The PDK used here is ASAP7 with modified .lib files: the timing, capacitance and power values were changed, while the .lef, .gds and wire RC files are unchanged. All results below are for the modified .lib, and differ from what the original PDK gives.

**src/rtl/ahb_matrix_decoder_nport.sv**
```systemverilog
// Per-master AHB matrix address decoder: picks an output stage (or the built-in default slave),
// returns the data-phase response, and records unmapped-access debug information.
module ahb_matrix_decoder_nport #(
  parameter int unsigned                 NUM_PORTS    = 4,
  parameter logic [22*NUM_PORTS-1:0]     REGION_BASE  = {NUM_PORTS{22'h0}},
  parameter logic [22*NUM_PORTS-1:0]     REGION_LIMIT = {NUM_PORTS{22'h0}},
  parameter int unsigned                 ERR_CNT_W    = 8
) (
  input  logic                   HCLK,
  input  logic                   HRESET,
  input  logic                   HREADYS,
  input  logic                   sel_dec,
  input  logic [21:0]            decode_addr_dec,
  input  logic [1:0]             trans_dec,
  input  logic [NUM_PORTS-1:0]   active_in,
  input  logic [NUM_PORTS-1:0]   readyout_in,
  input  logic [2*NUM_PORTS-1:0] resp_in,
  input  logic [32*NUM_PORTS-1:0] rdata_in,
  input  logic [32*NUM_PORTS-1:0] ruser_in,
  input  logic                   err_clr,
  output logic [NUM_PORTS-1:0]   sel_out,
  output logic                   active_dec,
  output logic                   HREADYOUTS,
  output logic [1:0]             HRESPS,
  output logic [31:0]            HRDATAS,
  output logic [31:0]            HRUSERS,
  output logic                   err_valid,
  output logic [21:0]            err_addr,
  output logic [ERR_CNT_W-1:0]   err_cnt
);

  localparam int unsigned PW = $clog2(NUM_PORTS + 1);
  localparam logic [PW-1:0] DFT_PORT = PW'(NUM_PORTS);

  typedef enum logic [1:0] {D_IDLE, D_ERR1, D_ERR2} dft_state_e;

  logic [PW-1:0] dec_port;
  logic [PW-1:0] addr_port;
  logic [PW-1:0] data_port;
  logic          hit_found;
  logic          dft_accept;
  logic          dft_ready;
  logic [1:0]    dft_resp;
  dft_state_e    dft_state;
  dft_state_e    dft_state_nxt;

  // Region decode; the first (lowest-index) matching region wins on overlap
  always_comb begin
    dec_port  = DFT_PORT;
    hit_found = 1'b0;
    for (int unsigned i = 0; i < NUM_PORTS; i++) begin
      if (!hit_found &&
          decode_addr_dec >= REGION_BASE[22*i +: 22] &&
          decode_addr_dec <= REGION_LIMIT[22*i +: 22]) begin
        dec_port  = PW'(i);
        hit_found = 1'b1;
      end
    end
  end

  // IDLE address phases stay on the current real port so the output stage is not switched needlessly
  always_comb begin
    addr_port = dec_port;
    if (trans_dec == 2'b00 && data_port < DFT_PORT) begin
      addr_port = data_port;
    end
  end

  always_comb begin
    sel_out    = '0;
    active_dec = 1'b1;
    for (int unsigned i = 0; i < NUM_PORTS; i++) begin
      if (addr_port == PW'(i)) begin
        sel_out[i] = sel_dec;
        active_dec = active_in[i];
      end
    end
  end

  assign dft_accept = HREADYS & sel_dec & (addr_port == DFT_PORT) & trans_dec[1];

  always_ff @(posedge HCLK) begin
    if (HRESET) begin
      data_port <= '0;
    end else if (HREADYS) begin
      data_port <= addr_port;
    end
  end

  // Data-phase response mux; values outside 0..NUM_PORTS are unreachable and left as don't-care
  always_comb begin
    HREADYOUTS = 1'bx;
    HRESPS     = 'x;
    HRDATAS    = 'x;
    HRUSERS    = 'x;
    if (data_port == DFT_PORT) begin
      HREADYOUTS = dft_ready;
      HRESPS     = dft_resp;
      HRDATAS    = '0;
      HRUSERS    = '0;
    end
    for (int unsigned i = 0; i < NUM_PORTS; i++) begin
      if (data_port == PW'(i)) begin
        HREADYOUTS = readyout_in[i];
        HRESPS     = resp_in[2*i +: 2];
        HRDATAS    = rdata_in[32*i +: 32];
        HRUSERS    = ruser_in[32*i +: 32];
      end
    end
  end

  always_ff @(posedge HCLK) begin
    if (HRESET) begin
      dft_state <= D_IDLE;
    end else begin
      dft_state <= dft_state_nxt;
    end
  end

  // Default slave: two-cycle ERROR that cannot be cancelled once accepted
  always_comb begin
    dft_state_nxt = dft_state;
    case (dft_state)
      D_IDLE:  if (dft_accept) dft_state_nxt = D_ERR1;
      D_ERR1:  dft_state_nxt = D_ERR2;
      D_ERR2:  dft_state_nxt = dft_accept ? D_ERR1 : D_IDLE;
      default: dft_state_nxt = D_IDLE;
    endcase
  end

  always_comb begin
    dft_ready = 1'b1;
    dft_resp  = 2'b00;
    case (dft_state)
      D_ERR1:  begin dft_ready = 1'b0; dft_resp = 2'b01; end
      D_ERR2:  begin dft_ready = 1'b1; dft_resp = 2'b01; end
      default: begin dft_ready = 1'b1; dft_resp = 2'b00; end
    endcase
  end

  // Debug capture; a new error in the clear cycle survives the clear
  always_ff @(posedge HCLK) begin
    if (HRESET) begin
      err_valid <= 1'b0;
      err_addr  <= '0;
      err_cnt   <= '0;
    end else if (dft_accept) begin
      err_valid <= 1'b1;
      if (!err_valid || err_clr) begin
        err_addr <= decode_addr_dec;
      end
      if (err_clr) begin
        err_cnt <= ERR_CNT_W'(1);
      end else if (err_cnt != {ERR_CNT_W{1'b1}}) begin
        err_cnt <= err_cnt + ERR_CNT_W'(1);
      end
    end else if (err_clr) begin
      err_valid <= 1'b0;
      err_addr  <= '0;
      err_cnt   <= '0;
    end
  end

endmodule

```
**config.mk**
```make
export PLATFORM = asap7
export DESIGN_NAME = ahb_matrix_decoder_nport
export DESIGN_NICKNAME = d
export VERILOG_FILES = /design/src/rtl/ahb_matrix_decoder_nport.sv
export SDC_FILE = /design/constraint.sdc
export NUM_CORES = 1
export LEC_CHECK = 0
export BUFFER_PORTS_ARGS = -buffer_cell BUFx2_ASAP7_75t_R
export CORE_UTILIZATION = 30
export CORNER = WC
export DETAILED_ROUTE_END_ITERATION = 16
export PLACE_DENSITY = 0.72
export SYNTH_ARGS = -nofsm -noshare
export SYNTH_HDL_FRONTEND = slang
export SYNTH_SLANG_ARGS = --single-unit
export WC_NLDM_LIB_FILES = /design/modified/asap7sc7p5t_AO_RVT_SS_nldm_211120.lib /design/modified/asap7sc7p5t_INVBUF_RVT_SS_nldm_220122.lib /design/modified/asap7sc7p5t_OA_RVT_SS_nldm_211120.lib /design/modified/asap7sc7p5t_SIMPLE_RVT_SS_nldm_211120.lib /design/modified/asap7sc7p5t_SEQ_RVT_SS_nldm_220123.lib
```
**constraint.sdc**
```tcl
# times in ps, capacitances in fF
create_clock -name HCLK -period 760 [get_ports HCLK]
set_clock_uncertainty 15 [all_clocks]
set_input_delay 190 -clock HCLK [delete_from_list [all_inputs] [get_ports HCLK]]
set_output_delay 190 -clock HCLK [all_outputs]
set_load 10 [all_outputs]
```
**asap7_excerpts/config.mk**
```make
# From asap7/config.mk (excerpt)
# A value set with ?= is a default, which the design's own settings replace.
export DONT_USE_CELLS          = *x1p*_ASAP7* *xp*_ASAP7*
export DONT_USE_CELLS          += SDF* ICG*
export IO_PLACER_H             ?= M4
export IO_PLACER_V             ?= M5
export MIN_ROUTING_LAYER       ?= M2
export MIN_CLK_ROUTING_LAYER   ?= M4
export MAX_ROUTING_LAYER       ?= M7
```
**asap7_excerpts/tech.lef**
```lef
# From asap7/lef/asap7_tech_1x_201209.lef (excerpt)
LAYER M2
  TYPE ROUTING ;
  DIRECTION HORIZONTAL ;
  WIDTH 0.018 ;
  PITCH 0.045 0.036 ;
END M2
LAYER M3
  TYPE ROUTING ;
  DIRECTION VERTICAL ;
  PITCH 0.036 ;
  WIDTH 0.018 ;
END M3
LAYER M4
  TYPE ROUTING ;
  DIRECTION HORIZONTAL ;
  PITCH 0.048 ;
  WIDTH 0.024 ;
END M4
LAYER M5
  TYPE ROUTING ;
  DIRECTION VERTICAL ;
  PITCH 0.048 ;
  WIDTH 0.024 ;
END M5
LAYER M6
  TYPE ROUTING ;
  DIRECTION HORIZONTAL ;
  PITCH 0.064 ;
  WIDTH 0.032 ;
END M6
LAYER M7
  TYPE ROUTING ;
  DIRECTION VERTICAL ;
  PITCH 0.064 ;
  WIDTH 0.032 ;
  TYPE ROUTING ;
  DIRECTION VERTICAL ;
END M7
# From asap7/lef/asap7sc7p5t_28_R_1x_220121a.lef (excerpt)
SITE asap7sc7p5t
  CLASS CORE ;
  SIZE 0.054 BY 0.270 ;
END asap7sc7p5t
```
**asap7_excerpts/setRC.tcl**
```tcl
# From asap7/setRC.tcl (excerpt)
# kohm/um and fF/um, for estimates until the routed wires are extracted.
set_layer_rc -layer M2 -resistance 4.62311E-02 -capacitance 1.84542E-01
set_layer_rc -layer M3 -resistance 3.63251E-02 -capacitance 1.53955E-01
set_layer_rc -layer M4 -resistance 2.03083E-02 -capacitance 1.89434E-01
set_layer_rc -layer M5 -resistance 1.93005E-02 -capacitance 1.71593E-01
set_layer_rc -layer M6 -resistance 1.18619E-02 -capacitance 1.76146E-01
set_layer_rc -layer M7 -resistance 1.25311E-02 -capacitance 1.47030E-01
set_wire_rc -signal -resistance 3.23151E-02 -capacitance 1.73323E-01
set_wire_rc -clock -resistance 5.13971E-02 -capacitance 1.44549E-01
```
**asap7_excerpts/modified/cells.lib**
```liberty
/* modified .lib (not the original values) */
/* An excerpt, not the whole library; the values are the modified ones that the flow read. Cells:
   for some kinds of gate, the type with the most instances after synthesis of run 1. Some cells of
   the worst setup path after layout of run 1 are included. Some of that path's arcs have their
   delay table, with only the index points near the path's slews and loads. The other tables are
   samples, cut to their first index points. All files have the units and conditions of the first.
   Other cells, attributes and tables are omitted. */
/* /design/modified/asap7sc7p5t_AO_RVT_SS_nldm_211120.lib (modified) */
library (asap7sc7p5t_AO_RVT_SS_nldm_211120) {
  delay_model : table_lookup;
  capacitive_load_unit (1,ff);
  leakage_power_unit : "1pW";
  time_unit : "1ps";
  voltage_unit : "1V";
  input_threshold_pct_fall : 50;
  input_threshold_pct_rise : 50;
  nom_voltage : 0.63;
  output_threshold_pct_fall : 50;
  output_threshold_pct_rise : 50;
  slew_lower_threshold_pct_fall : 10;
  slew_lower_threshold_pct_rise : 10;
  slew_upper_threshold_pct_fall : 90;
  slew_upper_threshold_pct_rise : 90;
  lu_table_template (delay_template_7x7_x1) {
    variable_1 : input_net_transition;
    variable_2 : total_output_net_capacitance;
  }
  power_lut_template (power_template_7x7_x1) {
    variable_1 : input_transition_time;
    variable_2 : total_output_net_capacitance;
  }
  cell (AO21x1_ASAP7_75t_R) {
    area : 0.08748;
    pin (Y) {
      direction : output;
      function : "(A1 * A2) + (B)";
      max_capacitance : 46.08;
      timing () {
        related_pin : "A2";
        timing_sense : positive_unate;
        timing_type : combinational;
        cell_rise (delay_template_7x7_x1) {
          index_1 ("20, 40");
          index_2 ("0.72, 1.44, 2.88");
          values ( \
            "27.7633, 32.7106, 41.8653", \
            "33.0606, 38.0537, 47.1976" \
          );
        }
      }
    }
    pin (A1) {
      direction : input;
      capacitance : 0.653423;
      rise_capacitance : 0.653423;
      fall_capacitance : 0.643966;
    }
    pin (A2) {
      direction : input;
      capacitance : 0.67088;
      rise_capacitance : 0.670578;
      fall_capacitance : 0.67088;
    }
    pin (B) {
      direction : input;
      capacitance : 0.672009;
      rise_capacitance : 0.667183;
      fall_capacitance : 0.672009;
    }
  }
  cell (AO32x1_ASAP7_75t_R) {
    area : 0.11664;
    leakage_power () {
      value : 849.41;
    }
    pin (Y) {
      direction : output;
      function : "(A1 * A2 * A3) + (B1 * B2)";
      max_capacitance : 46.08;
      internal_power () {
        related_pin : "B2";
        when : "(!A1 * !A2 * !A3 * B1)";
        rise_power (power_template_7x7_x1) {
          index_1 ("5, 10, 20");
          index_2 ("0.72, 1.44, 2.88");
          values ( \
            "0.100525, 0.103627, 0.1067", \
            "0.0988119, 0.102043, 0.105141", \
            "0.0964825, 0.0993656, 0.102479" \
          );
        }
      }
    }
    pin (A1) {
      direction : input;
      capacitance : 0.593062;
      rise_capacitance : 0.589415;
      fall_capacitance : 0.593062;
    }
    pin (A2) {
      direction : input;
      capacitance : 0.486225;
      rise_capacitance : 0.486225;
      fall_capacitance : 0.482818;
    }
    pin (A3) {
      direction : input;
      capacitance : 0.547566;
      rise_capacitance : 0.547566;
      fall_capacitance : 0.542714;
    }
    pin (B1) {
      direction : input;
      capacitance : 0.527548;
      rise_capacitance : 0.527548;
      fall_capacitance : 0.527249;
    }
    pin (B2) {
      direction : input;
      capacitance : 0.473829;
      rise_capacitance : 0.473829;
      fall_capacitance : 0.468508;
    }
  }
}
/* /design/modified/asap7sc7p5t_INVBUF_RVT_SS_nldm_220122.lib (modified) */
library (asap7sc7p5t_INVBUF_RVT_SS_nldm_211120) {
  lu_table_template (delay_template_7x7_x1) {
    variable_1 : input_net_transition;
    variable_2 : total_output_net_capacitance;
  }
  power_lut_template (power_template_7x7_x1) {
    variable_1 : input_transition_time;
    variable_2 : total_output_net_capacitance;
  }
  cell (BUFx2_ASAP7_75t_R) {
    area : 0.0729;
    leakage_power () {
      value : 1791.61;
    }
    pin (Y) {
      direction : output;
      function : "A";
      max_capacitance : 92.16;
      timing () {
        related_pin : "A";
        timing_sense : positive_unate;
        timing_type : combinational;
        cell_fall (delay_template_7x7_x1) {
          index_1 ("5, 10");
          index_2 ("1.44, 2.88");
          values ( \
            "26.0288, 30.3971", \
            "27.5817, 31.9359" \
          );
        }
      }
      internal_power () {
        related_pin : "A";
        rise_power (power_template_7x7_x1) {
          index_1 ("5, 10");
          index_2 ("1.44, 2.88, 5.76");
          values ( \
            "0.195816, 0.204735, 0.211714", \
            "0.193109, 0.201729, 0.208783" \
          );
        }
      }
    }
    pin (A) {
      direction : input;
      capacitance : 0.53689;
      rise_capacitance : 0.53689;
      fall_capacitance : 0.536757;
    }
  }
  cell (BUFx3_ASAP7_75t_R) {
    area : 0.08748;
    pin (Y) {
      direction : output;
      function : "A";
      max_capacitance : 92.16;
      timing () {
        related_pin : "A";
        timing_sense : positive_unate;
        timing_type : combinational;
        cell_fall (delay_template_7x7_x1) {
          index_1 ("10, 20, 40");
          index_2 ("5.76, 11.52");
          values ( \
            "33.3313, 42.7241", \
            "36.7826, 46.1832", \
            "43.314, 52.7108" \
          );
        }
      }
    }
    pin (A) {
      direction : input;
      capacitance : 0.622969;
      rise_capacitance : 0.622915;
      fall_capacitance : 0.622969;
    }
  }
  cell (INVx1_ASAP7_75t_R) {
    area : 0.04374;
    leakage_power () {
      value : 650.585;
    }
    pin (Y) {
      direction : output;
      function : "!A";
      max_capacitance : 46.08;
      timing () {
        related_pin : "A";
        timing_sense : negative_unate;
        timing_type : combinational;
        cell_rise (delay_template_7x7_x1) {
          index_1 ("5, 10");
          index_2 ("0.72, 1.44, 2.88");
          values ( \
            "10.8303, 15.9394, 26.0278", \
            "12.759, 17.9034, 28.0033" \
          );
        }
      }
    }
    pin (A) {
      direction : input;
      capacitance : 0.706095;
      rise_capacitance : 0.706095;
      fall_capacitance : 0.705297;
    }
  }
}
/* /design/modified/asap7sc7p5t_OA_RVT_SS_nldm_211120.lib (modified) */
library (asap7sc7p5t_OA_RVT_SS_nldm_211120) {
  lu_table_template (delay_template_7x7_x1) {
    variable_1 : input_net_transition;
    variable_2 : total_output_net_capacitance;
  }
  cell (OA211x2_ASAP7_75t_R) {
    area : 0.11664;
    leakage_power () {
      value : 1099.91;
    }
    pin (Y) {
      direction : output;
      function : "(A1 * B * C) + (A2 * B * C)";
      max_capacitance : 92.16;
      timing () {
        related_pin : "A1";
        timing_sense : positive_unate;
        timing_type : combinational;
        cell_rise (delay_template_7x7_x1) {
          index_1 ("5, 10, 20");
          index_2 ("1.44, 2.88");
          values ( \
            "41.6173, 48.7942", \
            "43.1435, 50.3029", \
            "46.401, 53.5812" \
          );
        }
      }
    }
    pin (A1) {
      direction : input;
      capacitance : 0.425367;
      rise_capacitance : 0.423051;
      fall_capacitance : 0.425367;
    }
    pin (A2) {
      direction : input;
      capacitance : 0.452519;
      rise_capacitance : 0.452519;
      fall_capacitance : 0.452096;
    }
    pin (B) {
      direction : input;
      capacitance : 0.343045;
      rise_capacitance : 0.343045;
      fall_capacitance : 0.338339;
    }
    pin (C) {
      direction : input;
      capacitance : 0.352647;
      rise_capacitance : 0.352647;
      fall_capacitance : 0.346173;
    }
  }
}
/* /design/modified/asap7sc7p5t_SIMPLE_RVT_SS_nldm_211120.lib (modified) */
library (asap7sc7p5t_SIMPLE_RVT_SS_nldm_211120) {
  lu_table_template (delay_template_7x7_x1) {
    variable_1 : input_net_transition;
    variable_2 : total_output_net_capacitance;
  }
  cell (AND3x1_ASAP7_75t_R) {
    area : 0.08748;
    leakage_power () {
      value : 1206.24;
    }
    pin (Y) {
      direction : output;
      function : "(A * B * C)";
      max_capacitance : 46.08;
      timing () {
        related_pin : "A";
        timing_sense : positive_unate;
        timing_type : combinational;
        cell_rise (delay_template_7x7_x1) {
          index_1 ("5, 10");
          index_2 ("0.72, 1.44, 2.88");
          values ( \
            "26.214, 30.9827, 39.2558", \
            "27.2035, 31.9441, 40.2408" \
          );
        }
      }
    }
    pin (A) {
      direction : input;
      capacitance : 0.619995;
      rise_capacitance : 0.618162;
      fall_capacitance : 0.619995;
    }
    pin (B) {
      direction : input;
      capacitance : 0.57758;
      rise_capacitance : 0.57758;
      fall_capacitance : 0.567242;
    }
    pin (C) {
      direction : input;
      capacitance : 0.576688;
      rise_capacitance : 0.576688;
      fall_capacitance : 0.564351;
    }
  }
  cell (NAND2x1_ASAP7_75t_R) {
    area : 0.08748;
    leakage_power () {
      value : 458.955;
    }
    pin (Y) {
      direction : output;
      function : "(!A) + (!B)";
      max_capacitance : 46.08;
      timing () {
        related_pin : "A";
        timing_sense : negative_unate;
        timing_type : combinational;
        cell_rise (delay_template_7x7_x1) {
          index_1 ("5, 10");
          index_2 ("0.72, 1.44");
          values ( \
            "15.5491, 20.4795", \
            "17.257, 22.2298" \
          );
        }
      }
    }
    pin (A) {
      direction : input;
      capacitance : 1.09138;
      rise_capacitance : 1.09138;
      fall_capacitance : 1.05306;
    }
    pin (B) {
      direction : input;
      capacitance : 1.09084;
      rise_capacitance : 1.09074;
      fall_capacitance : 1.09084;
    }
  }
  cell (NOR2x1_ASAP7_75t_R) {
    area : 0.08748;
    leakage_power () {
      value : 1041.45;
    }
    pin (Y) {
      direction : output;
      function : "(!A * !B)";
      max_capacitance : 46.08;
    }
    pin (A) {
      direction : input;
      capacitance : 0.968411;
      rise_capacitance : 0.940485;
      fall_capacitance : 0.968411;
    }
    pin (B) {
      direction : input;
      capacitance : 0.984324;
      rise_capacitance : 0.984324;
      fall_capacitance : 0.982549;
    }
  }
  cell (NOR3x1_ASAP7_75t_R) {
    area : 0.16038;
    pin (Y) {
      direction : output;
      function : "(!A * !B * !C)";
      max_capacitance : 46.08;
      timing () {
        related_pin : "B";
        timing_sense : negative_unate;
        timing_type : combinational;
        cell_rise (delay_template_7x7_x1) {
          index_1 ("20, 40, 80");
          index_2 ("1.44, 2.88");
          values ( \
            "18.8585, 25.7786", \
            "22.1579, 29.3557", \
            "26.2138, 34.9005" \
          );
        }
      }
    }
    pin (A) {
      direction : input;
      capacitance : 1.27375;
      rise_capacitance : 1.27375;
      fall_capacitance : 1.26891;
    }
    pin (B) {
      direction : input;
      capacitance : 1.23471;
      rise_capacitance : 1.19769;
      fall_capacitance : 1.23471;
    }
    pin (C) {
      direction : input;
      capacitance : 1.18824;
      rise_capacitance : 1.14397;
      fall_capacitance : 1.18824;
    }
  }
  cell (OR3x1_ASAP7_75t_R) {
    area : 0.08748;
    leakage_power () {
      value : 829.201;
    }
    pin (Y) {
      direction : output;
      function : "(A) + (B) + (C)";
      max_capacitance : 46.08;
    }
    pin (A) {
      direction : input;
      capacitance : 0.642539;
      rise_capacitance : 0.642539;
      fall_capacitance : 0.641674;
    }
    pin (B) {
      direction : input;
      capacitance : 0.597757;
      rise_capacitance : 0.590042;
      fall_capacitance : 0.597757;
    }
    pin (C) {
      direction : input;
      capacitance : 0.598366;
      rise_capacitance : 0.587913;
      fall_capacitance : 0.598366;
    }
  }
  cell (OR4x1_ASAP7_75t_R) {
    area : 0.10206;
    pin (Y) {
      direction : output;
      function : "(A) + (B) + (C) + (D)";
      max_capacitance : 46.08;
      timing () {
        related_pin : "D";
        timing_sense : positive_unate;
        timing_type : combinational;
        cell_fall (delay_template_7x7_x1) {
          index_1 ("10, 20");
          index_2 ("0.72, 1.44, 2.88");
          values ( \
            "75.8622, 84.1279, 97.3566", \
            "78.2135, 86.49, 99.7146" \
          );
        }
      }
    }
    pin (A) {
      direction : input;
      capacitance : 0.648166;
      rise_capacitance : 0.648166;
      fall_capacitance : 0.644869;
    }
    pin (B) {
      direction : input;
      capacitance : 0.59656;
      rise_capacitance : 0.589073;
      fall_capacitance : 0.59656;
    }
    pin (C) {
      direction : input;
      capacitance : 0.591848;
      rise_capacitance : 0.582598;
      fall_capacitance : 0.591848;
    }
    pin (D) {
      direction : input;
      capacitance : 0.614187;
      rise_capacitance : 0.60289;
      fall_capacitance : 0.614187;
    }
  }
  cell (XOR2x2_ASAP7_75t_R) {
    area : 0.16038;
    leakage_power () {
      value : 1678.68;
    }
    pin (Y) {
      direction : output;
      function : "(A * !B) + (!A * B)";
      max_capacitance : 92.16;
      timing () {
        related_pin : "A";
        timing_sense : positive_unate;
        timing_type : combinational;
        when : "!B";
        cell_rise (delay_template_7x7_x1) {
          index_1 ("5, 10, 20");
          index_2 ("1.44, 2.88");
          values ( \
            "41.7916, 49.5161", \
            "43.6344, 51.3424", \
            "46.8088, 54.5166" \
          );
        }
      }
    }
    pin (A) {
      direction : input;
      capacitance : 1.09296;
      rise_capacitance : 1.01072;
      fall_capacitance : 1.09296;
    }
    pin (B) {
      direction : input;
      capacitance : 1.16249;
      rise_capacitance : 1.16249;
      fall_capacitance : 1.15217;
    }
  }
}
/* /design/modified/asap7sc7p5t_SEQ_RVT_SS_nldm_220123.lib (modified) */
library (asap7sc7p5t_SEQ_RVT_SS_nldm_220123) {
  lu_table_template (delay_template_7x7) {
    variable_1 : input_net_transition;
    variable_2 : total_output_net_capacitance;
  }
  power_lut_template (passive_power_template_7x1) {
    variable_1 : input_transition_time;
  }
  cell (DFFHQNx1_ASAP7_75t_R) {
    area : 0.2916;
    leakage_power () {
      value : 2990.83;
    }
    pin (QN) {
      direction : output;
      function : "IQN";
      max_capacitance : 46.08;
      timing () {
        related_pin : "CLK";
        timing_sense : non_unate;
        timing_type : rising_edge;
        cell_rise (delay_template_7x7) {
          index_1 ("5, 10");
          index_2 ("0.72, 1.44");
          values ( \
            "86.1169, 95.6684", \
            "88.3756, 97.9206" \
          );
        }
      }
    }
    pin (CLK) {
      direction : input;
      capacitance : 0.473436;
      rise_capacitance : 0.473361;
      fall_capacitance : 0.473436;
      internal_power () {
        when : "(!D * !QN)";
        fall_power (passive_power_template_7x1) {
          index_1 ("5, 10");
          values ( \
            "0.663414, 0.660323" \
          );
        }
      }
    }
    pin (D) {
      direction : input;
      capacitance : 0.55621;
      rise_capacitance : 0.55621;
      fall_capacitance : 0.549776;
    }
    ff (IQN,IQNN) {
      clocked_on : "CLK";
      next_state : "!D";
    }
  }
}
```
Results with the modified .lib:
# The excerpt's cells in the synthesized netlist of run 1
[synth_cell_usage] lib_cell="AO32x1" n=87 total_area_um2=10.148
[synth_cell_usage] lib_cell="INVx1" n=61 total_area_um2=2.668
[synth_cell_usage] lib_cell="BUFx2" n=49 total_area_um2=3.572
[synth_cell_usage] lib_cell="DFFHQNx1" n=36 total_area_um2=10.498
[synth_cell_usage] lib_cell="OR3x1" n=27 total_area_um2=2.362
[synth_cell_usage] lib_cell="AO21x1" n=13 total_area_um2=1.137
[synth_cell_usage] lib_cell="AND3x1" n=12 total_area_um2=1.050
[synth_cell_usage] lib_cell="NOR2x1" n=9 total_area_um2=0.787
[synth_cell_usage] lib_cell="NAND2x1" n=6 total_area_um2=0.525
[synth_cell_usage] lib_cell="OA211x2" n=5 total_area_um2=0.583
[synth_cell_usage] lib_cell="OR4x1" n=5 total_area_um2=0.510
[synth_cell_usage] lib_cell="BUFx3" n=4 total_area_um2=0.350
[synth_cell_usage] lib_cell="NOR3x1" n=3 total_area_um2=0.481
[synth_cell_usage] lib_cell="XOR2x2" n=1 total_area_um2=0.160
[synth_cell_usage] lib_cell="types not in the excerpt (15)" n=91 total_area_um2=12.641
[synth_cell_usage] lib_cell="all cells" n=409 total_area_um2=47.472

# Slew, load and delay along the final worst setup path of run 1
# Loads are pin plus wire capacitance. Wire resistance can move a delay away from a plain table lookup.
[layout_path_start] path_type="input-to-output" input_arrival_ps=190.0
[layout_arcs] lib_cell="BUFx2" arc="A -> Y" edge_in_out="fall -> fall" wire_delay_in_ps=0.1 input_transition_ps=0.3 fanout=2 load_fF=1.36 cell_delay_ps=24.3
[layout_arcs] lib_cell="OR4x1" arc="D -> Y" edge_in_out="fall -> fall" wire_delay_in_ps=0.1 input_transition_ps=13.6 fanout=1 load_fF=1.41 cell_delay_ps=84.5
[layout_arcs] lib_cell="OR5x1" arc="E -> Y" edge_in_out="fall -> fall" wire_delay_in_ps=0.2 input_transition_ps=38.9 fanout=2 load_fF=2.40 cell_delay_ps=119.3
[layout_arcs] lib_cell="NOR3x1" arc="B -> Y" edge_in_out="fall -> rise" wire_delay_in_ps=0.3 input_transition_ps=58.8 fanout=3 load_fF=2.41 cell_delay_ps=29.3
[layout_arcs] lib_cell="AO21x1" arc="A2 -> Y" edge_in_out="rise -> rise" wire_delay_in_ps=0.3 input_transition_ps=38.9 fanout=1 load_fF=1.18 cell_delay_ps=36.0
[layout_arcs] lib_cell="AOI22x1" arc="B1 -> Y" edge_in_out="rise -> fall" wire_delay_in_ps=0.1 input_transition_ps=23.5 fanout=1 load_fF=0.77 cell_delay_ps=16.8
[layout_arcs] lib_cell="BUFx3" arc="A -> Y" edge_in_out="fall -> fall" wire_delay_in_ps=0.1 input_transition_ps=29.1 fanout=1 load_fF=10.97 cell_delay_ps=46.7
[layout_path_end] t_arrival_ps=550.6 required_time_ps=555.0 setup_slack_ps=4.4

Results with the modified .lib:
==> results.toml, run 1 <==
[cts]
clock-root-buffer = "BUFx4"
cts_buffer_depth = 2
clk_latency_ps = 75
clk_pin_slew_worst_paths_ps = 33
clock-sinks = 36
cts_max_level = 2
tritoncts = "built"
numCtsBuffers = 5

[timing]
fin_crit_ps = 756
hold_viol_final = 0
worstMarginPinSlew_ps = 200
slew_headroom_pct = 37.6
fmax_ghz = 1.32
timing.final.crit_share_pct = 99.4
grt_setup_unrepaired = "true"
slew_violations = 0
setup_tns_ps = 0
finalSetupViolCount = 0

[yosys]
synth-seq-cells = 36
avgSynthCellArea_um2 = 0.116
yosysTopAreaCellShare_pct = 22.1
yosysTopAreaCell = "DFFHQNx1"
synth_common_cells = "AO32x1, AO221x1, INVx1, BUFx2, DFFHQNx1"
yosysSeqAreaShare_pct = 22.1
yosysWarnings = 1
netlist_top_cells_area = "DFFHQNx1, AO32x1, AO221x1"
synthDistinctLibCells = 29
synthFlopType = "DFFHQNx1"
yosysMostFrequentCell = "AO32x1"
mappedNetlistNets = 710
synth_area_um2 = 47.5
async_flop_share_pct = 0
syn_inst = 409

[power]
p_leak_uw = 0.788
power.density_cell_area_nw_per_um2 = 2440
power_uw = 191
peakVddDrop_mv = 0.996

[global_routing]
grt_pass1_vias = 6235
grt_pass1_wl_um = 3630
grt_max_degree = 57
grt_usage_pct = 13.9
grt.overflow.total = 0

[floorplan]
rows = 46
io_pins = 404
start_util_pct = 30.5
fp.dieArea_um2 = 213
core-area_um2 = 156
fp.dieH_um = 14.6
die_x_um = 14.6

[worst_setup_path]
startpoint_type = "input pin"
arrival_ps = 551
cp_max_fo = 3
required_ps = 555
end_kind = "output pin"
path_class = "in2out"

[placed_design]
gp_congestion = 0.664
io_buffers = 403
dpl.hpwl_um = 2160

[finish]
diodes = 0
drive_gt1_share_pct = 57.4
area_delta_synth_final_pct = 64.7
final_util_pct = 50.3
fin_nets = 1086
fillers = 838

[detailed_routing]
drc = 0
routed_via_density = 7.65
drt_iter0_drc = 347
antenna_left = 0
wl_per_cell_um = 2.97
dr.pass1.iters = 4
vias = 6718
routed_wl_um = 2610

[run_status]
status = "finished, final reports clean"

[flow_run]
drv_cap = 0

[worst_hold_path]
min_path_type = "reg2reg"
==> registers in the layout, summed over array words and instances, names as in the netlist <==
name and count:
err_addr 22, dft_state 2, data_port 3, err_cnt 8, err_valid 1
==> timing repair <==
item	CTS	global route
pin swaps	0	0
hold endpoints to repair	0	0
endpoints found under the setup margin	31	12
hold buffers	0	0
resized for setup	2	4
setup buffers	4	0
==> through the flow <==
step           cells  cell area, um2  setup slack, ps  hold WS [ps]
2_1_floorplan    409            47.5             52.5          90.7
3_3_place_gp     866            76.9             4.63          95.0
3_5_place_dp     866            76.9           -0.965          95.9
4_1_cts          878            78.1             4.28          95.8
5_1_grt          878            78.2            -2.27           100
6_report         878            78.2             4.43          97.3
==> layout by cell type, fill, tap and decap left out, types with 2 or more instances in the layout <==
cell,n
AND2x2,4
AND2x4,2
AND3x1,12
AND4x1,2
AO21x1,13
AO221x1,66
AO32x1,87
BUFx2,415
BUFx3,4
BUFx4,7
BUFx4f,2
BUFx6f,2
DFFHQNx1,35
INVx1,61
NAND2x1,6
NAND3x1,2
NOR2x1,9
NOR3x1,3
OA211x2,5
OA21x2,4
OR3x1,27
OR4x1,5
OR5x1,2
==> routing by layer <==
metal | up-vias | wire [um] | GRT usage [%]
M7 | - | 1 | 0
M6 | 4 | 0 | 0
M5 | 6 | 337 | 9.98
M4 | 272 | 573 | 11.1
M3 | 812 | 1050 | 24.8
M2 | 3195 | 642 | 23.5
M1 | 2429 | - | -
==> worst paths after layout <==
path                 startpoint      endpoint  slack [ps]  cells after the start
max          decode_addr_dec[2]    active_dec           4                      7
min                dft_state[1]  dft_state[1]          97                      1
max reg2reg          err_cnt[0]    err_cnt[5]         257                      5
min reg2reg        dft_state[1]  dft_state[1]          97                      1
==> cell families (layout without fill, tap and decap cells) <==
group | after synthesis | in the layout | share of synthesized area (%)
buffers and inverters | 115 | 492 | 14.2
and+or+nand+nor | 76 | 76 | 15.2
AOI/OAI and AO/OA | 181 | 181 | 48.2
xor gates and xnor gates | 1 | 1 | 0.338
DFF | 36 | 36 | 22.1
==> worst max-delay path: stages <==
cell and delay [ps]:
BUFx2 24, OR4x1 85, OR5x1 119, NOR3x1 29
AO21x1 36, AOI22x1 17, BUFx3 47
==> power by group <==
group	total, uW	switching (uW)	leakage, uW	internal [uW]
logic	88.1	47.3	0.687	40.1
registers	67.5	0.814	0.0888	66.6
clock network	35.2	15.2	0.0123	20.1
total	191	63.3	0.788	127
==> cell type report <==
cell class / count / area [um2] / area share [%]
Inverter: 61 / 2.67 / 3.41
Clock buffer: 8 / 0.816 / 1.04
Timing Repair Buffer: 423 / 31.1 / 39.8
Sequential cell: 36 / 10.5 / 13.5
Tap cell: 92 / 2.68 / 3.43
Multi-Input combinational cell: 258 / 30.4 / 38.8
Note: power is estimated with default switching activity, not from simulation.
==> run 2: changes to the inputs <==
--- a/config.mk
+++ b/config.mk
@@ -6,10 +6,12 @@
 export NUM_CORES = 1
 export LEC_CHECK = 0
 export BUFFER_PORTS_ARGS = -buffer_cell BUFx2_ASAP7_75t_R
-export CORE_UTILIZATION = 30
+export CELL_PAD_IN_SITES_DETAIL_PLACEMENT = 1
+export CELL_PAD_IN_SITES_GLOBAL_PLACEMENT = 2
+export CORE_UTILIZATION = 20
 export CORNER = WC
 export DETAILED_ROUTE_END_ITERATION = 16
-export PLACE_DENSITY = 0.72
+export PLACE_DENSITY = 0.92
 export SYNTH_ARGS = -nofsm -noshare
 export SYNTH_HDL_FRONTEND = slang
 export SYNTH_SLANG_ARGS = --single-unit
==> constraint.sdc (replaced) <==
# times in ps, capacitances in fF
create_clock -name HCLK -period 880 [get_ports HCLK]
set_clock_uncertainty 15 [all_clocks]
set_input_delay 220 -clock HCLK [delete_from_list [all_inputs] [get_ports HCLK]]
set_output_delay 220 -clock HCLK [all_outputs]
set_load 10 [all_outputs]
Results with the modified .lib:
==> run 2 against run 1 <==
Net effect:
- combinational power is 13% lower
- cell count is 1.3% higher
- non-clock buffer count is 9 lower
- largest cell class unchanged
- core utilization is 17 points lower
==> results.toml, run 2 (same netlist as run 1, synthesis figures left out) <==
[worst_setup_path]
path_class = "reg2out"
crit_buf_inv = 3
cp_max_fo = 66
end_kind = "output pin"
arrival_ps = 627
cpLargestDelayFamily = "buffers and inverters"
crit_path_max_incr_delay_ps = 151
startpoint_type = "flop"
required_ps = 645
crit_path_top_delay_cell = "DFFHQNx3"
crit_chain = "BUFx6f -> AND3x1 -> BUFx5 -> AO32x1 -> AO221x1 -> BUFx2"

[timing]
slew_headroom_pct = 28.9
hold_viol_final = 0
slew_violations = 0
grt_setup_unrepaired = "false"
worstMarginPinSlew_ps = 227
fin_crit_ps = 862
setup_tns_ps = 0
fmax_ghz = 1.16
finalWorstSetupSlack_ps = 18.2
finalSetupViolCount = 0
timing.final.crit_share_pct = 97.9

[global_routing]
grt_pass1_wl_um = 3880
grt.overflow.total = 0
grt_pass1_vias = 6518
grt_max_degree = 67
grt_usage_pct = 10.3

[placed_design]
dp_slack_ps = 65.2
gp_congestion = 0.588
placedCellCount = 881
io_buffers = 403
dpl.hpwl_um = 2280
place_area_um2 = 77.1

[finish]
fillers = 1522
largest_reg_flops = 22
diodes = 0
area_delta_synth_final_pct = 63.9
drive_gt1_share_pct = 57.0
finalInstanceArea_um2 = 77.8
reg_top3 = "err_addr: 22 flops, err_cnt: 8 flops, data_port: 3 flops"
layout_common_cells = "BUFx2, AO32x1, AO221x1"
layout_commonest_cell = "BUFx2"
largest-register = "err_addr"
layout.cells.non_filler = 889
fin_nets = 1077

[floorplan]
rows = 56
io_pins = 404
core-area_um2 = 232
start_util_pct = 20.5
fp.dieH_um = 17.4
fp.dieArea_um2 = 303
die_x_um = 17.4

[cts]
cts_hold_buf = 0
clock-sinks = 36
clk_pin_slew_worst_paths_ps = 32
clk_latency_ps = 75
cts_buffer_depth = 2
numCtsBuffers = 5
cts_max_level = 2
tritoncts = "built"
clock-root-buffer = "BUFx4"

[detailed_routing]
wl_per_cell_um = 3.13
drt_iter0_drc = 281
routed_via_density = 7.61
routed_wl_um = 2780
dr.pass1.iters = 4
vias = 6767
antenna_left = 0
drc = 0

[power]
peakVddDrop_mv = 0.625
p_leak_uw = 0.763
power_uw = 162
power.density_cell_area_nw_per_um2 = 2080

[flow_run]
drv_cap = 0

[run_status]
status = "finished, final reports clean"

[worst_hold_path]
min_path_type = "reg2reg"
[run 2: cell types whose count changed in the layout (fill, tap and decap cells not counted), sizes merged]
cell,delta
INV,+2
BUF,-11
[run 2: worst reg2reg max path, stage delays in order (launching register included)]
cell	delay (ps)
DFFHQNx1	134
OR3x1	112
OR3x1	109
AND5x1	57
AOI21x1	19
OA21x2	41
[run 2: metal layers]
metal | part of all wire (%) | wire length, um | up-vias | global-route usage, %
M6 | 0 | 0 | 0 | 0
M5 | 10 | 281 | 2 | 5.94
M7 | 0 | 0 | - | 0
M1 | - | - | 2411 | -
M2 | 31 | 853 | 3418 | 19.9
M3 | 41 | 1140 | 716 | 18.9
M4 | 18 | 508 | 220 | 6.41
[run 2: where the power goes]
group          switching, uW  internal [uW]
logic                   41.2           34.6
clock network           13.8           13.7
registers              0.643           57.5
total                   55.6            106
[run 2: cell type report]
cell class              instances  area [um2]  share of cell area (%)
clock buffers                   6       0.583                   0.749
inverters                      61        2.67                    3.43
clock inverters                 2       0.131                   0.169
repair buffers                414        30.4                    39.0
well taps                     112        3.27                    4.20
multi-input cells             258        30.2                    38.9
flip-flops and latches         36        10.5                    13.5
[run 2: what timing repair did]
item	CTS	global route
gates resized for setup	0	1
setup buffers	0	0
endpoints found under the setup margin	0	18
[run 2: path summary, 6_finish.rpt]
check                                  start      endpoint  slack (ps)  cells past startpoint
worst max-delay path            data_port[2]    HRUSERS[6]          18                      6
worst min register to register  dft_state[1]  dft_state[1]          97                      1
worst max register to register    err_cnt[0]    err_cnt[5]         371                      5
worst min-delay path            dft_state[1]  dft_state[1]          97                      1
[run 2: per-stage QoR]
stage / utilization [%] / hold slack, ps
2_1_floorplan: - / 90.7
3_3_place_gp: 33.2 / 93.8
3_5_place_dp: 33.2 / 97.3
4_1_cts: 33.6 / 97.5
5_1_grt: 33.6 / 102
6_report: 33.6 / 96.5
==> run 3: changes to the inputs <==
--- a/config.mk
+++ b/config.mk
@@ -5,13 +5,13 @@
 export SDC_FILE = /design/constraint.sdc
 export NUM_CORES = 1
 export LEC_CHECK = 0
-export BUFFER_PORTS_ARGS = -buffer_cell BUFx2_ASAP7_75t_R
 export CELL_PAD_IN_SITES_DETAIL_PLACEMENT = 1
 export CELL_PAD_IN_SITES_GLOBAL_PLACEMENT = 2
-export CORE_UTILIZATION = 20
+export CORE_UTILIZATION = 34
 export CORNER = WC
 export DETAILED_ROUTE_END_ITERATION = 16
-export PLACE_DENSITY = 0.92
+export DONT_BUFFER_PORTS = 1
+export PLACE_DENSITY = 0.91
 export SYNTH_ARGS = -nofsm -noshare
 export SYNTH_HDL_FRONTEND = slang
 export SYNTH_SLANG_ARGS = --single-unit
Results with the modified .lib:
==> run 3 against run 2 <==
Net effect:
- worst setup slack better by 15 ps
- final area fell by 37%
- critical path depth stayed put
- non-clock buffer count decreased by 389
- fmax is 1.7% higher
==> results.toml, run 3 (same netlist as run 1, synthesis figures left out) <==
[worst_setup_path]
end_kind = "output pin"
r2r_start = "err_cnt[0]"
worstRegToRegCells = 5
cp_max_fo = 66
startpoint_type = "flop"
regToRegSetupSlack_ps = 372
path_class = "reg2out"
required_ps = 645
arrival_ps = 612
timing.rr.end = "err_cnt[5]"

[finish]
drive_gt1_share_pct = 13.7
fillers = 816
largest_reg_flops = 22
diodes = 0
layout_common_cells = "AO32x1, AO221x1, INVx1"
layout_commonest_cell = "AO32x1"
reg_top3 = "err_addr: 22 flops, err_cnt: 8 flops, data_port: 3 flops"
fin_nets = 688
largest-register = "err_addr"
area_delta_synth_final_pct = 2.80
final_util_pct = 35.7

[floorplan]
rows = 43
fp.dieH_um = 13.8
start_util_pct = 34.7
io_pins = 404
core-area_um2 = 137
die_x_um = 13.8
fp.dieArea_um2 = 191

[detailed_routing]
vias = 5078
wl_per_cell_um = 4.58
antenna_left = 0
drt_iter0_drc = 432
dr.pass1.iters = 4
drc = 0
routed_wl_um = 2170
routed_via_density = 10.7

[power]
p_int_uw = 80.9
p_leak_uw = 0.371
combPwrFrac_pct = 33.3
power.density_cell_area_nw_per_um2 = 2630
p_switching_uw = 46.9
clkPwrFrac_pct = 21.2
switching_share_pct = 36.6
peakVddDrop_mv = 0.607
seqPwrFrac_pct = 45.5

[global_routing]
grt_usage_pct = 12.5
grt_max_degree = 67
grt_pass1_wl_um = 2950
grt.overflow.total = 0
grt_pass1_vias = 4623

[cts]
cts_hold_buf = 0
clock-sinks = 36
cts_setup_buffers = 0
numCtsBuffers = 5
tritoncts = "built"
cts_max_level = 2
clk_pin_slew_worst_paths_ps = 32
clock-root-buffer = "BUFx4"
clk_latency_ps = 76
ctsResizeCount = 0
cts_buffer_depth = 2

[timing]
worstMarginPinSlew_ps = 271
hold_viol_final = 0
timing.final.crit_share_pct = 96.3
fin_crit_ps = 847
slew_violations = 0
fmax_ghz = 1.18
grt_setup_unrepaired = "false"
setup_tns_ps = 0
slew_headroom_pct = 15.4
finalSetupViolCount = 0

[flow_run]
drv_cap = 0

[worst_hold_path]
hold_start = "dft_state[1]"
whs_endpoint = "dft_state[1]"
hold_depth = 1
min_path_type = "reg2reg"

[run_status]
status = "finished, final reports clean"

[placed_design]
dpl.hpwl_um = 1790
gp_congestion = 0.712
io_buffers = 0
[run 3: changes by cell type in the layout (fill, tap and decap cells not counted)]
| cell | before | now |
|---|---|---|
| BUFx2 | 409 | 8 |
| BUFx3 | 3 | 17 |
| BUFx5 | 2 | 0 |
| DFFHQNx1 | 34 | 35 |
| DFFHQNx2 | 1 | 0 |
[run 3: worst max-delay path by stage]
stage               cells past startpoint          end           startpoint
CTS                                     6  HRDATAS[18]         data_port[1]
floorplan                               5   sel_out[0]  decode_addr_dec[18]
detailed placement                      5   active_dec   decode_addr_dec[2]
global route                            5  HRUSERS[29]         data_port[0]
finish                                  6  HRUSERS[29]         data_port[1]
global placement                        5   active_dec  decode_addr_dec[18]
[run 3: through the flow]
stage	instance area [um2]	hold WS [ps]	worst slack, ps	cells	power, uW
2_1_floorplan	47.5	90.7	113	409	101
6_report	48.8	95.0	32.9	474	128
3_5_place_dp	48.1	95.7	99.0	466	103
5_1_grt	48.8	99.8	19.8	474	130
3_3_place_gp	48.1	92.9	106	466	103
4_1_cts	48.8	96.2	47.2	474	128
[run 3: area by class of cell]
cell class	count	area (um2)	area share, %
clock inverters	2	0.131	0.269
flip-flops and latches	36	10.5	21.6
multi-input cells	258	30.2	62.0
clock buffers	6	0.583	1.20
repair buffers	25	2.14	4.39
inverters	61	2.67	5.47
well taps	86	2.51	5.14
[run 3: power by group through the flow]
stage / logic [uW] / registers, uW / clock network [uW]
3_3_place_gp: 42.3 / 60.4 / 0
5_1_grt: 43.3 / 58.3 / 28.5
2_1_floorplan: 40.6 / 60.1 / 0
6_report: 42.6 / 58.3 / 27.2
4_1_cts: 42.5 / 58.3 / 27.5
3_5_place_dp: 42.5 / 60.5 / 0
[run 3: worst max-delay path, stage by stage (launching register included)]
cell and delay [ps]:
DFFHQNx1 96, BUFx2 53, INVx1 49, AND3x1 37
BUFx3 95, AO32x1 76, AO221x1 94
[run 3: routing by layer]
metal	track usage, %	vias up	wire, um
M1	-	1633	-
M2	18.9	2380	483
M3	20.9	769	823
M4	13.0	278	531
M5	10.1	12	314
M6	0.822	6	16
M7	0	-	2
